==> config.mk <==
export PLATFORM = asap7
export DESIGN_NAME = adder32_slice_sequencer_flat
export DESIGN_NICKNAME = d
export VERILOG_FILES = /design/src/rtl/adder32_slice_sequencer_if.sv /design/src/rtl/adder32_slice_sequencer.sv /design/src/flat_wrapper.sv
export SDC_FILE = /design/constraint.sdc
export NUM_CORES = 1
export LEC_CHECK = 0
export BUFFER_PORTS_ARGS = -buffer_cell BUFx3_ASAP7_75t_R
export CAP_MARGIN = 25
export CORE_MARGIN = 1
export CORE_UTILIZATION = 25
export CORNER = BC
export CTS_CLUSTER_SIZE = 28
export DETAILED_ROUTE_END_ITERATION = 8
export MAX_ROUTING_LAYER = M5
export PLACE_DENSITY = 0.54
export SLEW_MARGIN = 30
export SYNTH_ARGS = -nofsm -noshare
export SYNTH_HDL_FRONTEND = slang
export SYNTH_SLANG_ARGS = --single-unit
==> constraint.sdc <==
# times in ps, capacitances in fF
create_clock -name clk -period 830 [get_ports clk]
set_input_delay 124.5 -clock clk [delete_from_list [all_inputs] [get_ports clk]]
set_output_delay 124.5 -clock clk [all_outputs]
set_load 5 [all_outputs]
==> src/rtl/adder32_slice_sequencer_if.sv <==
// rtl/adder32_slice_sequencer_if.sv - start/busy/done request interface for the slice-sequenced adder
interface adder32_slice_sequencer_if #(
  parameter int WIDTH = 32,
  parameter int SLICE = 4
);
  localparam int NUM_SLICES = WIDTH / SLICE;
  localparam int CNT_W      = $clog2(NUM_SLICES + 1);

  logic                  start;
  logic [WIDTH-1:0]      a;
  logic [WIDTH-1:0]      b;
  logic                  cin;
  logic [NUM_SLICES-1:0] approx_mask;
  logic                  busy;
  logic                  done;
  logic [WIDTH-1:0]      sum;
  logic                  cout;
  logic [CNT_W-1:0]      approx_cnt;

  modport master (
    output start, a, b, cin, approx_mask,
    input  busy, done, sum, cout, approx_cnt
  );

  modport slave (
    input  start, a, b, cin, approx_mask,
    output busy, done, sum, cout, approx_cnt
  );
endinterface

==> src/rtl/adder32_slice_sequencer.sv <==
// rtl/adder32_slice_sequencer.sv - WIDTH-bit adder evaluated one SLICE-bit partition per cycle,
// each partition exact or BMF rank-1 approximate under a per-slice mask
module adder32_slice_sequencer #(
  parameter int WIDTH = 32,
  parameter int SLICE = 4
) (
  input  logic                       clk,
  input  logic                       rst_n,
  adder32_slice_sequencer_if.slave   bus
);
  localparam int NUM_SLICES = WIDTH / SLICE;
  localparam int IDX_W      = (NUM_SLICES > 1) ? $clog2(NUM_SLICES) : 1;
  localparam int CNT_W      = $clog2(NUM_SLICES + 1);

  typedef enum logic [1:0] {IDLE, RUN, DONE} state_t;

  state_t                state, state_next;
  logic [WIDTH-1:0]      a_q, b_q, sum_q;
  logic [NUM_SLICES-1:0] mask_q;
  logic [IDX_W-1:0]      idx;
  logic                  c, cout_q;
  logic [CNT_W-1:0]      cnt_q, start_cnt;

  logic                  accept, last, mode, c_out;
  logic [SLICE-1:0]      a_s, b_s, s;
  logic [SLICE:0]        exact;

  assign accept = bus.start && ((state == IDLE) || (state == DONE));
  assign last   = (idx == IDX_W'(NUM_SLICES - 1));

  always_comb begin
    start_cnt = '0;
    for (int i = 0; i < NUM_SLICES; i++) begin
      if (bus.approx_mask[i]) start_cnt = start_cnt + CNT_W'(1);
    end
  end

  // Single shared slice datapath, fed by a mux over the captured operands
  always_comb begin
    a_s  = '0;
    b_s  = '0;
    mode = 1'b0;
    for (int i = 0; i < NUM_SLICES; i++) begin
      if (idx == IDX_W'(i)) begin
        a_s  = a_q[i*SLICE +: SLICE];
        b_s  = b_q[i*SLICE +: SLICE];
        mode = mask_q[i];
      end
    end
  end

  assign exact = {1'b0, a_s} + {1'b0, b_s} + {{SLICE{1'b0}}, c};

  always_comb begin
    s     = exact[SLICE-1:0];
    c_out = exact[SLICE];
    if (mode) begin
      s            = '0;
      s[SLICE-1]   = a_s[SLICE-1] ^ b_s[SLICE-1] ^ c;
      c_out        = a_s[SLICE-1] & b_s[SLICE-1];
    end
  end

  always_ff @(posedge clk or negedge rst_n) begin
    if (!rst_n) state <= IDLE;
    else        state <= state_next;
  end

  always_comb begin
    state_next = state;
    case (state)
      IDLE:    if (accept) state_next = RUN;
      RUN:     if (last) state_next = DONE;
      DONE:    state_next = accept ? RUN : IDLE;
      default: state_next = IDLE;
    endcase
  end

  always_ff @(posedge clk or negedge rst_n) begin
    if (!rst_n) begin
      a_q    <= '0;
      b_q    <= '0;
      mask_q <= '0;
      sum_q  <= '0;
      idx    <= '0;
      c      <= 1'b0;
      cout_q <= 1'b0;
      cnt_q  <= '0;
    end else if (accept) begin
      a_q    <= bus.a;
      b_q    <= bus.b;
      mask_q <= bus.approx_mask;
      sum_q  <= '0;
      idx    <= '0;
      c      <= bus.cin;
      cout_q <= 1'b0;
      cnt_q  <= start_cnt;
    end else if (state == RUN) begin
      for (int i = 0; i < NUM_SLICES; i++) begin
        if (idx == IDX_W'(i)) sum_q[i*SLICE +: SLICE] <= s;
      end
      c   <= c_out;
      idx <= last ? '0 : idx + IDX_W'(1);
      if (last) cout_q <= c_out;
    end
  end

  assign bus.busy       = (state == RUN);
  assign bus.done       = (state == DONE);
  assign bus.sum        = sum_q;
  assign bus.cout       = cout_q;
  assign bus.approx_cnt = cnt_q;
endmodule

==> src/flat_wrapper.sv <==
// flat-port wrapper written by rule: the top's interface ports become plain ports
module adder32_slice_sequencer_flat 
#(
  parameter int WIDTH = 32,
  parameter int SLICE = 4
)
  (clk, rst_n, bus_start, bus_a, bus_b, bus_cin, bus_approx_mask, bus_busy, bus_done, bus_sum, bus_cout, bus_approx_cnt);
  adder32_slice_sequencer_if #(.WIDTH(WIDTH), .SLICE(SLICE)) bus_i ();
  input  logic clk;
  input  logic rst_n;
  input wire logic [$bits(bus_i.start)-1:0] bus_start;
  input wire logic [$bits(bus_i.a)-1:0] bus_a;
  input wire logic [$bits(bus_i.b)-1:0] bus_b;
  input wire logic [$bits(bus_i.cin)-1:0] bus_cin;
  input wire logic [$bits(bus_i.approx_mask)-1:0] bus_approx_mask;
  output wire logic [$bits(bus_i.busy)-1:0] bus_busy;
  output wire logic [$bits(bus_i.done)-1:0] bus_done;
  output wire logic [$bits(bus_i.sum)-1:0] bus_sum;
  output wire logic [$bits(bus_i.cout)-1:0] bus_cout;
  output wire logic [$bits(bus_i.approx_cnt)-1:0] bus_approx_cnt;
  assign bus_i.start = bus_start;
  assign bus_i.a = bus_a;
  assign bus_i.b = bus_b;
  assign bus_i.cin = bus_cin;
  assign bus_i.approx_mask = bus_approx_mask;
  assign bus_busy = bus_i.busy;
  assign bus_done = bus_i.done;
  assign bus_sum = bus_i.sum;
  assign bus_cout = bus_i.cout;
  assign bus_approx_cnt = bus_i.approx_cnt;
  adder32_slice_sequencer #(.WIDTH(WIDTH), .SLICE(SLICE)) u_core (.clk(clk), .rst_n(rst_n), .bus(bus_i));
endmodule
==> results of run 1 <==
[power by group through the flow]
stage                     registers [mW]  logic, mW  clock network, mW
after floorplan                    0.407      0.672                  0
after global placement             0.450      0.747                  0
after global routing               0.443      0.802              0.246
final                              0.436      0.766              0.236
after CTS                          0.445      0.754              0.239
after detailed placement           0.449      0.752                  0
[Yosys cell counts, types with 2 or more instances]
| cell type | number |
|---|---|
| DFFASRHQNx1 | 115 |
| OA22x2 | 3 |
| BUFx4f | 3 |
| AO21x2 | 5 |
| INVx1 | 67 |
| AOI211x1 | 2 |
| MAJx2 | 2 |
| OA211x2 | 11 |
| AND4x1 | 8 |
| OAI22x1 | 4 |
| AO21x1 | 120 |
| BUFx2 | 29 |
| XNOR2x2 | 7 |
| OAI21x1 | 4 |
| FAx1 | 4 |
| OR2x2 | 3 |
| AND3x1 | 27 |
| NAND2x1 | 20 |
| OR4x1 | 4 |
| AO22x1 | 2 |
| OA21x2 | 11 |
| XOR2x2 | 6 |
| OR3x1 | 24 |
| NOR2x1 | 91 |
| AO32x1 | 9 |
| BUFx12f | 2 |
| AND2x2 | 19 |
[cells by family (layout without fill, tap and decap cells)]
kind of cell | count (synthesis) | after routing | synth area share [%]
flip-flops | 115 | 115 | 49.6
XOR/XNOR | 13 | 13 | 2.37
adder cells (fa/ha/maj) | 6 | 6 | 1.23
AND/OR/NAND/NOR | 200 | 200 | 20.4
other | 1 | 115 | 0.0498
buffers and inverters | 104 | 220 | 7.07
AO/OA/AOI/OAI | 174 | 174 | 19.3
[state kept, by name, indices dropped and copies added (netlist names), 2 cells and up]
signal / cells
u_core.a_q: 32
u_core.b_q: 32
u_core.idx: 3
u_core.mask_q: 8
u_core.bus.approx_cnt: 4
u_core.bus.sum: 32
u_core.state: 2
[per-layer routing]
| metal | track usage, % | vias up | wire length, µm |
|---|---|---|---|
| M7 | - | - | 0 |
| M6 | - | 0 | 0 |
| M5 | 2.29 | 0 | 102 |
| M4 | 2.06 | 71 | 173 |
| M3 | 11.2 | 349 | 978 |
| M2 | 14.5 | 3465 | 889 |
| M1 | - | 2355 | - |
[cell usage in the layout (no fill, tap or decap), types with 7 or more instances in the layout]
cell,netlist,routed
OR3x1,24,24
AND3x1,27,27
AO21x1,120,120
NAND2x1,20,20
OA211x2,11,11
XNOR2x2,7,7
BUFx10,0,16
AO32x1,9,9
NOR2x1,91,91
BUFx3,1,116
DFFASRHQNx1,115,115
AND2x2,19,18
TIEHIx1,1,115
AND4x1,8,8
INVx1,67,67
OA21x2,11,11
[layout make-up]
cell class | count | area share, %
timing repair buffer | 120 | 9.90
multi-input combinational | 393 | 34.6
sequential | 115 | 39.6
tie | 115 | 4.57
clock inverter | 15 | 1.91
inverter | 68 | 2.71
clock buffer | 17 | 3.06
tap | 138 | 3.65
[worst paths after layout]
kind	startpoint	to	slack [ps]
worst min register to register	u_core.a_q[8]	u_core.a_q[8]	48
worst max-delay path	u_core.idx[0]	u_core.bus.sum[27]	433
worst min-delay path	u_core.a_q[8]	u_core.a_q[8]	48
max in group asynchronous	rst_n	u_core.b_q[13]	657
min in group asynchronous	rst_n	u_core.bus.sum[8]	68
worst max register to register	u_core.idx[0]	u_core.bus.sum[27]	433
[worst min-delay path: cells and delay by family (launching register included)]
family	cells	cell delay (ps)
AOI/OAI and AO/OA	1	15
buffers and inverters	1	7
DFF	1	38
==> summary.md, run 1 <==
| Metric | Value |
|---|---|
| Status | finished, final reports clean |
| Period utilization | 47.9% |
| Cts bufs inserted | 17 |
| Synthesized cell area | 87.9 µm² |
| Distinct cells, synth | 38 |
| # fillers | 1,621 |
| Worst Hold Depth | 2 |
| Setup ws final | 433 ps |
| Critical Path RT | 886 ps |
| DP HPWL | 1.58 mm |
| Drt drc | 0 |
| Achievable Freq | 2520 MHz |
| Stages on the worst setup path | 10 |
| # rows | 69 |
| Vias per cell | 6.36 |
| Antenna cells | 0 |
| Worst-path maximum fanout | 21 |
| # hold bufs at CTS | 0 |
| Final Setup Violations | 0 |
| Synth Instances | 613 |
| Worst slew pin tran | 189 ps |
| DR vias | 6,240 |
| RSZ-0062 raised after global routing | no |
| Total routed wirelength | 2.14 mm |
| # Max-Cap Violations | 0 |
| Final core occ | 31.6% |
| Worst path top cell family by delay | simple AND/OR/NAND/NOR gates |
| Mean Syn Cell Area | 0.143 µm² |
| Gpl congestion | 0.598 |
| Synth Register Bits | 115 |
| TritonCTS clock tree | done |
| Final hold slack | 48.4 ps |
| Core box area | 348 µm² |
| Sequential element share of the synthesized area | 49.6% |
| Pin count of the biggest net entering global routing | 65 |
| Die footprint | 431 µm² |
| PostCTS Resize Cnt | 0 |
| Slew HR | 41.0% |
| Clk sinks | 115 |
| Startpoint types | register |
| HP Class | register to register |
| Global Route Usage Sum | 7.94% |
| Footprint of the multi-input gates | 38.1 µm² |
| Postcts setup bufs | 0 |
| Synth top area share | 49.6% |
| Power density cells | 13,100 nW/µm² |
| LEAKAGE | 53.5 nW |
| Critical path class | register to register |
| First-pass DRT Iterations | 4 |
| Peak per-stage delay on the critical path | 90 ps |
| Clock Path Buffers | 2 |
| Synthesis warning total | 1 |
| Area leader, netlist | DFFASRHQNx1 |
| Synth top area cells | DFFASRHQNx1 (50%), AO21x1 (12%), NOR2x1 (9.1%) |
| Skew-Pair Late Insertion Delay | 63 ps |
| CP Cell Sequence | INVx1 > OR3x1 > AND2x2 > OA222x2 > NAND2x1 > FAx1 > MAJx2 > OA211x2 > OR5x1 > AO21x2 |
| Clock network fraction of design power | 16.4% |
| NetSw | 600 µW |
| Worst Path Buf+Inv | 1 |
| Share of layout cells above drive strength 1 | 26.5% |
| Worst Path Arrival | 454 ps |
| Clock tree root buffer cell | BUFx4 |
| Internal | 838 µW |
| Setup TNS | 0 ps |
| VDD IR max | 3.38 mV |
| Die X | 20.8 µm |
| H-tree Lvls | 4 |
| DR WL/cell | 2.19 µm |
| I/O pin cnt | 115 |
| Sw frac | 41.7% |
| R2R cell count | 10 |
| Dpl ws | 379 ps |
| IO buf count | 114 |
| Nets | 910 |
| Seq pwr share | 30.3% |
| Wire length of the first global-routing pass | 3.25 mm |
| Vias in the first global route | 5,716 |
| Fin area | 110 µm² |
| Primary FF master, synth | DFFASRHQNx1 |
| Ys async rst share | 100% |
| Final Hold Vio Count | 0 |
| Max-slew violation count | 0 |
| Slowest CP cell | DFFASRHQNx1 |
| Starting density of the core | 25.3% |
| Post-layout min period | 397 ps |
| Placed Cells | 946 |
| Reg area | 43.6 µm² |
| Tot Pwr | 1.44 mW |
| Grt ovf | 0 |
| Worst-path clk slew | 12 ps |
| Area grow syn2layout | 25.3% |
| Area post-placement | 104 µm² |
| Crit path capture type | register |
| Final Instance Count excl. Fillers | 981 |
| Worst-case clock skew | 4.28 ps |
| Routed Antenna Nets | 0 |
| Logic pwr share | 53.3% |
| Die Span Y | 20.8 µm |
| Initial DRC count | 106 |
(Power assumes the default switching activity.)
==> run 2, diff against run 1 <==
Clock period 830 ps to 390 ps, I/O delays scaled along.
==> summary.md, run 2 (same netlist as run 1, synthesis figures left out) <==
| Metric | Value |
|---|---|
| Status | finished, final reports clean (unchanged) |
| Power density cells | 28,000 nW/µm² (was 13,100 nW/µm²) |
| Crit path capture type | register (unchanged) |
| Clock network fraction of design power | 16.9% (was 16.4%) |
| Global Route Usage Sum | 7.95% (was 7.94%) |
| Drt drc | 0 (unchanged) |
| Critical path class | register to register (unchanged) |
| Setup ws final | 67.7 ps (was 433 ps) |
| Critical Path Sink | u_core.bus.sum[27] (unchanged) |
| Sw frac | 40.9% (was 41.7%) |
| NetSw | 1.26 mW (was 600 µW) |
| CP Cell Sequence | BUFx3 > OR3x1 > OA222x2 > NAND2x1 > FAx1 > MAJx2 > OA211x2 > OR5x1 > AO21x2 (was INVx1 > OR3x1 > AND2x2 > OA222x2 > NAND2x1 > FAx1 > MAJx2 > OA211x2 > OR5x1 > AO21x2) |
| Most frequent cells in the layout | BUFx3 (121), AO21x1 (120), DFFASRHQNx1 (115), TIEHIx1 (115), NOR2x1 (91) (was AO21x1 (120), BUFx3 (116), DFFASRHQNx1 (115), TIEHIx1 (115), NOR2x1 (91)) |
| Placed Cells | 952 (was 946) |
| Skew-Pair Late Insertion Delay | 62 ps (was 63 ps) |
| Clock tree root buffer cell | BUFx4 (unchanged) |
| Nets | 914 (was 910) |
| Final Instance Count excl. Fillers | 985 (was 981) |
| Worst reg2reg path endpoint | u_core.bus.sum[27] (unchanged) |
| Slowest CP cell | DFFASRHQNx1 (unchanged) |
| DR WL/cell | 2.17 µm (was 2.19 µm) |
| Worst Path Arrival | 377 ps (was 454 ps) |
| Worst-path clk slew | 11 ps (was 12 ps) |
| Die footprint | 431 µm² (unchanged) |
| Startpoint types | register (unchanged) |
| Achievable Freq | 3100 MHz (was 2520 MHz) |
| DR vias | 6,265 (was 6,240) |
| Worst-case clock skew | 3.81 ps (was 4.28 ps) |
| Max-slew violation count | 0 (unchanged) |
| R2R cell count | 9 (was 10) |
| Worst setup path start | u_core.idx[1] (was u_core.idx[0]) |
| Final Setup Violations | 0 (unchanged) |
| Logic pwr share | 54.1% (was 53.3%) |
| Clk sinks | 115 (unchanged) |
| Antenna cells | 0 (unchanged) |
| # hold bufs at CTS | 0 (unchanged) |
| Worst r2r src | u_core.idx[1] (was u_core.idx[0]) |
| Die X | 20.8 µm (unchanged) |
| Starting density of the core | 25.3% (unchanged) |
| M4 WL post-DR | 148 µm (was 173 µm) |
| VDD IR max | 7.71 mV (was 3.38 mV) |
| Final Hold Vio Count | 0 (unchanged) |
| Die Span Y | 20.8 µm (unchanged) |
| # Max-Cap Violations | 0 (unchanged) |
| Grt ovf | 0 (unchanged) |
| H-tree Lvls | 4 (unchanged) |
| Cts bufs inserted | 17 (unchanged) |
| Post-layout min period | 322 ps (was 397 ps) |
| Commonest non-fill, non-tap cell in the layout | BUFx3 (was AO21x1) |
| Setup TNS | 0 ps (unchanged) |
| Area grow syn2layout | 24.9% (was 25.3%) |
| Vias per cell | 6.36 (about the same) |
| Worst Path Buf+Inv | 1 (unchanged) |
| Postcts setup bufs | 0 (unchanged) |
| Pin count of the biggest net entering global routing | 83 (was 65) |
| Clock Path Buffers | 2 (unchanged) |
| PostCTS Resize Cnt | 0 (unchanged) |
| Stages on the worst setup path | 9 (was 10) |
| Core box area | 348 µm² (unchanged) |
| Internal | 1.82 mW (was 838 µW) |
| Share of layout cells above drive strength 1 | 26.8% (was 26.5%) |
| Total routed wirelength | 2.14 mm (about the same) |
| Vias in the first global route | 5,908 (was 5,716) |
| Worst slew pin tran | 212 ps (was 189 ps) |
| DP HPWL | 1.59 mm (was 1.58 mm) |
| Routed wl M3 | 966 µm (was 978 µm) |
| RSZ-0062 raised after global routing | no (unchanged) |
| IO buf count | 114 (unchanged) |
| R2r setup slk | 68 ps (was 433 ps) |
| Seq pwr share | 29.0% (was 30.3%) |
| Tot Pwr | 3.08 mW (was 1.44 mW) |
| Final core occ | 31.5% (was 31.6%) |
| Wire length of the first global-routing pass | 3.26 mm (was 3.25 mm) |
| # rows | 69 (unchanged) |
| Peak per-stage delay on the critical path | 68 ps (was 90 ps) |
| TritonCTS clock tree | done (unchanged) |
| HP Class | input port to register (was register to register) |
| Final hold slack | 8.05 ps (was 48.4 ps) |
| Fin area | 110 µm² (about the same) |
| Period utilization | 82.6% (was 47.9%) |
| Routed Antenna Nets | 0 (unchanged) |
| I/O pin cnt | 115 (unchanged) |
| Dpl ws | 71.2 ps (was 379 ps) |
| LEAKAGE | 53.6 nW (was 53.5 nW) |
| First-pass DRT Iterations | 3 (was 4) |
| Slew HR | 33.8% (was 41.0%) |
| Initial DRC count | 177 (was 106) |
| Critical Path RT | 445 ps (was 886 ps) |
| Worst-path maximum fanout | 10 (was 21) |
| Worst path top cell family by delay | simple AND/OR/NAND/NOR gates (unchanged) |
| Area post-placement | 105 µm² (was 104 µm²) |
| Gpl congestion | 0.607 (was 0.598) |
| M2 wire length | 918 µm (was 889 µm) |
-- run 2: cell types whose count changed in the layout (fill, tap and decap cells not counted), moves of 2 or more --
cell,delta
CKINVDCx5p33,-2
INVx5,-3
BUFx8,+3
BUFx3,+5
BUFx2,+2
-- run 2: metal layers --
| metal | track usage, % | part of all wire, % | vias to the layer above |
|---|---|---|---|
| M1 | - | - | 2363 |
| M2 | 14.7 | 43 | 3508 |
| M3 | 11.2 | 45 | 331 |
| M4 | 1.85 | 6.9 | 63 |
| M5 | 2.36 | 4.8 | 0 |
| M6 | - | 0 | 0 |
| M7 | - | 0 | - |
-- run 2: worst reg2reg max path, stage delays in order, from the launching register on --
cell and delay [ps]:
DFFASRHQNx1 68, BUFx3 30, OR3x1 31, OA222x2 29, NAND2x1 14, FAx1 26
MAJx2 32, OA211x2 24, OR5x1 39, AO21x2 24
-- run 2: area by class of cell --
cell class / count / area [µm²]
tie: 115 / 5.03
timing repair buffer: 124 / 10.9
tap: 138 / 4.02
inverter: 68 / 2.99
clock buffer: 22 / 4.20
multi-input combinational: 393 / 38.1
clock inverter: 10 / 0.875
fill: 1657 / 238
sequential: 115 / 43.6
-- run 2: power groups by stage --
stage	Clock (mW)	Combinational, mW	Sequential (mW)
2_1_floorplan	0	1.43	0.866
3_3_place_gp	0	1.66	0.905
3_5_place_dp	0	1.67	0.901
4_1_cts	0.524	1.67	0.894
5_1_grt	0.541	1.75	0.905
6_report	0.519	1.67	0.892
-- run 2: how the worst min path moves through the flow --
stage,slack (ps),to,depth (start not counted),start
2_1_floorplan,42,u_core.a_q[0],0,rst_n
3_3_place_gp,48,u_core.a_q[9],2,u_core.a_q[9]
3_5_place_dp,48,u_core.a_q[9],2,u_core.a_q[9]
4_1_cts,4,u_core.bus.sum[8],1,rst_n
5_1_grt,4,u_core.b_q[26],2,bus_b[26]
6_report,8,u_core.b_q[13],2,bus_b[13]
==> run 3, diff against run 2 <==
Settings changed: ABC_AREA set to 1, PLACE_DENSITY 0.54 to 0.55.
Clock period 390 ps to 290 ps, I/O delays scaled along.
==> summary.md, run 3 <==
| Metric | Value |
|---|---|
| # Max-Cap Violations | 0 (unchanged) |
| R2r setup slk | 5 ps (was 68 ps) |
| # fillers | 1,769 (was 1,657) |
| Synth top area share | 47.7% (was 49.6%) |
| DP HPWL | 1.66 mm (was 1.59 mm) |
| Core box area | 360 µm² (was 348 µm²) |
| Primary FF master, synth | DFFASRHQNx1 (unchanged) |
| R2R cell count | 12 (was 9) |
| Die Span Y | 21.1 µm (was 20.8 µm) |
| Final core occ | 34.0% (was 31.5%) |
| Clock network fraction of design power | 16.4% (was 16.9%) |
| Clk sinks | 115 (unchanged) |
| Worst Path Buf+Inv | 3 (was 1) |
| Worst slew pin tran | 184 ps (was 212 ps) |
| Synth Instances | 629 (was 613) |
| Period utilization | 98.4% (was 82.6%) |
| H-tree Lvls | 4 (unchanged) |
| DR vias | 6,514 (was 6,265) |
| Critical Path RT | 336 ps (was 445 ps) |
| VDD IR max | 9.58 mV (was 7.71 mV) |
| Nets | 1,039 (was 914) |
| Worst Hold Depth | 3 (was 2) |
| TritonCTS clock tree | done (unchanged) |
| Antenna cells | 0 (unchanged) |
| Synthesis warning total | 1 (unchanged) |
| Post-layout min period | 285 ps (was 322 ps) |
| Synth Register Bits | 115 (unchanged) |
| Wire length of the first global-routing pass | 3.38 mm (was 3.26 mm) |
| Global Route Usage Sum | 7.88% (was 7.95%) |
| Die footprint | 446 µm² (was 431 µm²) |
| Crit path capture type | register (unchanged) |
| Routed Antenna Nets | 0 (unchanged) |
| Clock tree root buffer cell | BUFx4 (unchanged) |
| Commonest non-fill, non-tap cell in the layout | BUFx3 (unchanged) |
| Worst-case clock skew | 4.90 ps (was 3.81 ps) |
| Power density cells | 35,900 nW/µm² (was 28,000 nW/µm²) |
| CP Cell Sequence | BUFx6f > BUFx6f > NAND3x2 > OAI22x1 > OR5x1 > FAx1 > BUFx3 > OAI21x1 > AND2x2 > OAI21x1 > NAND2x2 > AOI21x1 (was BUFx3 > OR3x1 > OA222x2 > NAND2x1 > FAx1 > MAJx2 > OA211x2 > OR5x1 > AO21x2) |
| Slew HR | 42.5% (was 33.8%) |
| Share of layout cells above drive strength 1 | 31.4% (was 26.8%) |
| # rows | 70 (was 69) |
| I/O pin cnt | 115 (unchanged) |
| Sequential element share of the synthesized area | 47.7% (was 49.6%) |
| Synthesized cell area | 91.4 µm² (was 87.9 µm²) |
| Gpl congestion | 0.584 (was 0.607) |
| Initial DRC count | 134 (was 177) |
| Final Hold Vio Count | 0 (unchanged) |
| Drt drc | 0 (unchanged) |
| Cts bufs inserted | 17 (unchanged) |
| Startpoint types | register (unchanged) |
| First-pass DRT Iterations | 4 (was 3) |
| Sw frac | 43.6% (was 40.9%) |
| LEAKAGE | 61.0 nW (was 53.6 nW) |
| Ys async rst share | 100% (unchanged) |
| Die X | 21.1 µm (was 20.8 µm) |
| Internal | 2.48 mW (was 1.82 mW) |
| Footprint of the multi-input gates | 41.5 µm² (was 38.1 µm²) |
| Worst path top cell family by delay | simple AND/OR/NAND/NOR gates (unchanged) |
| Max-slew violation count | 0 (unchanged) |
| Achievable Freq | 3510 MHz (was 3100 MHz) |
| Final Instance Count excl. Fillers | 1,112 (was 985) |
| Commonest cells post-synth | NOR2x1 (144), DFFASRHQNx1 (115), AO21x1 (100) (was AO21x1 (120), DFFASRHQNx1 (115), NOR2x1 (91)) |
| Final Setup Violations | 0 (unchanged) |
| Mean Syn Cell Area | 0.145 µm² (was 0.143 µm²) |
| Starting density of the core | 25.4% (was 25.3%) |
| IO buf count | 114 (unchanged) |
| Vias in the first global route | 6,051 (was 5,908) |
| Stages on the worst setup path | 12 (was 9) |
| Skew-Pair Late Insertion Delay | 64 ps (was 62 ps) |
| Reg area | 43.6 µm² (unchanged) |
| Cell with the most instances after synthesis | NOR2x1 (was AO21x1) |
| Worst-path maximum fanout | 8 (was 10) |
| Worst-path clk slew | 12 ps (was 11 ps) |
| Placed Cells | 987 (was 952) |
| Area grow syn2layout | 34.0% (was 24.9%) |
| Worst Path Arrival | 331 ps (was 377 ps) |
| Setup TNS | 0 ps (unchanged) |
| Vias per cell | 5.86 (was 6.36) |
| Clock Path Buffers | 2 (unchanged) |
| Peak per-stage delay on the critical path | 46 ps (was 68 ps) |
| Area leader, netlist | DFFASRHQNx1 (unchanged) |
| Critical path class | register to register (unchanged) |
| DR WL/cell | 1.96 µm (was 2.17 µm) |
| Total routed wirelength | 2.17 mm (was 2.14 mm) |
| Synth top area cells | DFFASRHQNx1 (48%), NOR2x1 (14%), AO21x1 (9.6%) (was DFFASRHQNx1 (50%), AO21x1 (12%), NOR2x1 (9.1%)) |
| Slowest CP cell | DFFASRHQNx1 (unchanged) |
| Grt ovf | 0 (unchanged) |
| HP Class | input port to register (unchanged) |
| Seq pwr share | 28.0% (was 29.0%) |
| RSZ-0062 raised after global routing | yes (was no) |
| NetSw | 1.91 mW (was 1.26 mW) |
| Most frequent cells in the layout | BUFx3 (148), NOR2x1 (143), DFFASRHQNx1 (115), TIEHIx1 (115), AO21x1 (100) (was BUFx3 (121), AO21x1 (120), DFFASRHQNx1 (115), TIEHIx1 (115), NOR2x1 (91)) |
| Distinct cells, synth | 36 (was 38) |
| Pin count of the biggest net entering global routing | 92 (was 83) |
| Logic pwr share | 55.7% (was 54.1%) |
| Status | finished, final reports clean (unchanged) |
-- run 3: changes by cell type in the layout (fill, tap and decap cells not counted), moves of 15 or more --
cell,before,now
AO21x1,120,100
NOR2x1,91,143
BUFx2,2,75
BUFx3,121,148
NOR3x1,1,16
AOI21x1,1,21
OR3x1,24,0
-- run 3: path summary, 6_finish.rpt --
kind                                           from                  endpoint
max                                   u_core.idx[0]        u_core.bus.sum[15]
max reg2reg                           u_core.idx[0]        u_core.bus.sum[15]
min reg2reg                u_core.bus.approx_cnt[2]  u_core.bus.approx_cnt[2]
min                                        bus_a[9]             u_core.a_q[9]
max in group asynchronous                     rst_n             u_core.b_q[5]
min in group asynchronous                     rst_n        u_core.bus.sum[30]
-- run 3: power by group through the flow --
stage	combinational (mW)	sequential, mW	clock (mW)
final	2.44	1.23	0.720
after global routing	2.57	1.24	0.750
after CTS	2.35	1.23	0.730
after detailed placement	2.30	1.24	0
after global placement	2.28	1.25	0
after floorplan	1.93	1.20	0
-- run 3: logic make-up after synthesis --
group	share of synthesized area, %
and+or+nand+nor	27.1
DFF	47.7
other	0.0479
buffers and inverters	7.12
AOI/OAI and AO/OA	15.5
xor gates and xnor gates	1.42
adders and majority gates	1.04
-- run 3: repair_timing --
| action | in CTS | in global routing |
|---|---|---|
| hold endpoints to repair | 98 | 9 |
| setup buffers | 4 | 15 |
| pin swaps | 2 | 13 |
| setup endpoints to repair | 20 | 16 |
| cloned | 0 | 0 |
| resized for setup | 0 | 5 |
| hold buffers | 65 | 9 |
-- run 3: layout make-up --
cell class,instances,share of cell area [%]
well taps,140,3.33
tie cells,115,4.11
flip-flops and latches,115,35.6
clock buffers,22,3.57
multi-input cells,407,33.9
clock inverters,10,0.679
repair buffers,232,16.1
inverters,71,2.71
-- run 3: through the flow --
| step | area (µm²) | total power, mW | hold slack [ps] | setup slack [ps] |
|---|---|---|---|---|
| 5_1_grt | 122 | 4.57 | 0.155 | -5.43 |
| 3_5_place_dp | 110 | 3.54 | 40.2 | -7.12 |
| 6_report | 122 | 4.39 | 3.59 | 4.75 |
| 3_3_place_gp | 110 | 3.53 | 39.4 | -2.25 |
| 4_1_cts | 120 | 4.31 | 0.0749 | 0.826 |
| 2_1_floorplan | 96.5 | 3.13 | 26.6 | -6.37 |
-- run 3: per-layer routing --
metal / global-route usage (%) / vias up / routed length, µm
M3: 11.0 / 293 / 993
M1: - / 2565 / -
M4: 2.03 / 64 / 153
M5: 2.17 / 0 / 82
M2: 14.6 / 3592 / 945
M6: - / 0 / 0
M7: - / - / 0
-- run 3: worst register-to-register path, delay by kind of cell (launching register included) --
| family | cells | stage delay [ps] |
|---|---|---|
| AO/OA/AOI/OAI | 4 | 52 |
| AND/OR/NAND/NOR | 4 | 97 |
| adder cells (fa/ha/maj) | 1 | 19 |
| buffers and inverters | 3 | 56 |
| flip-flops | 1 | 46 |
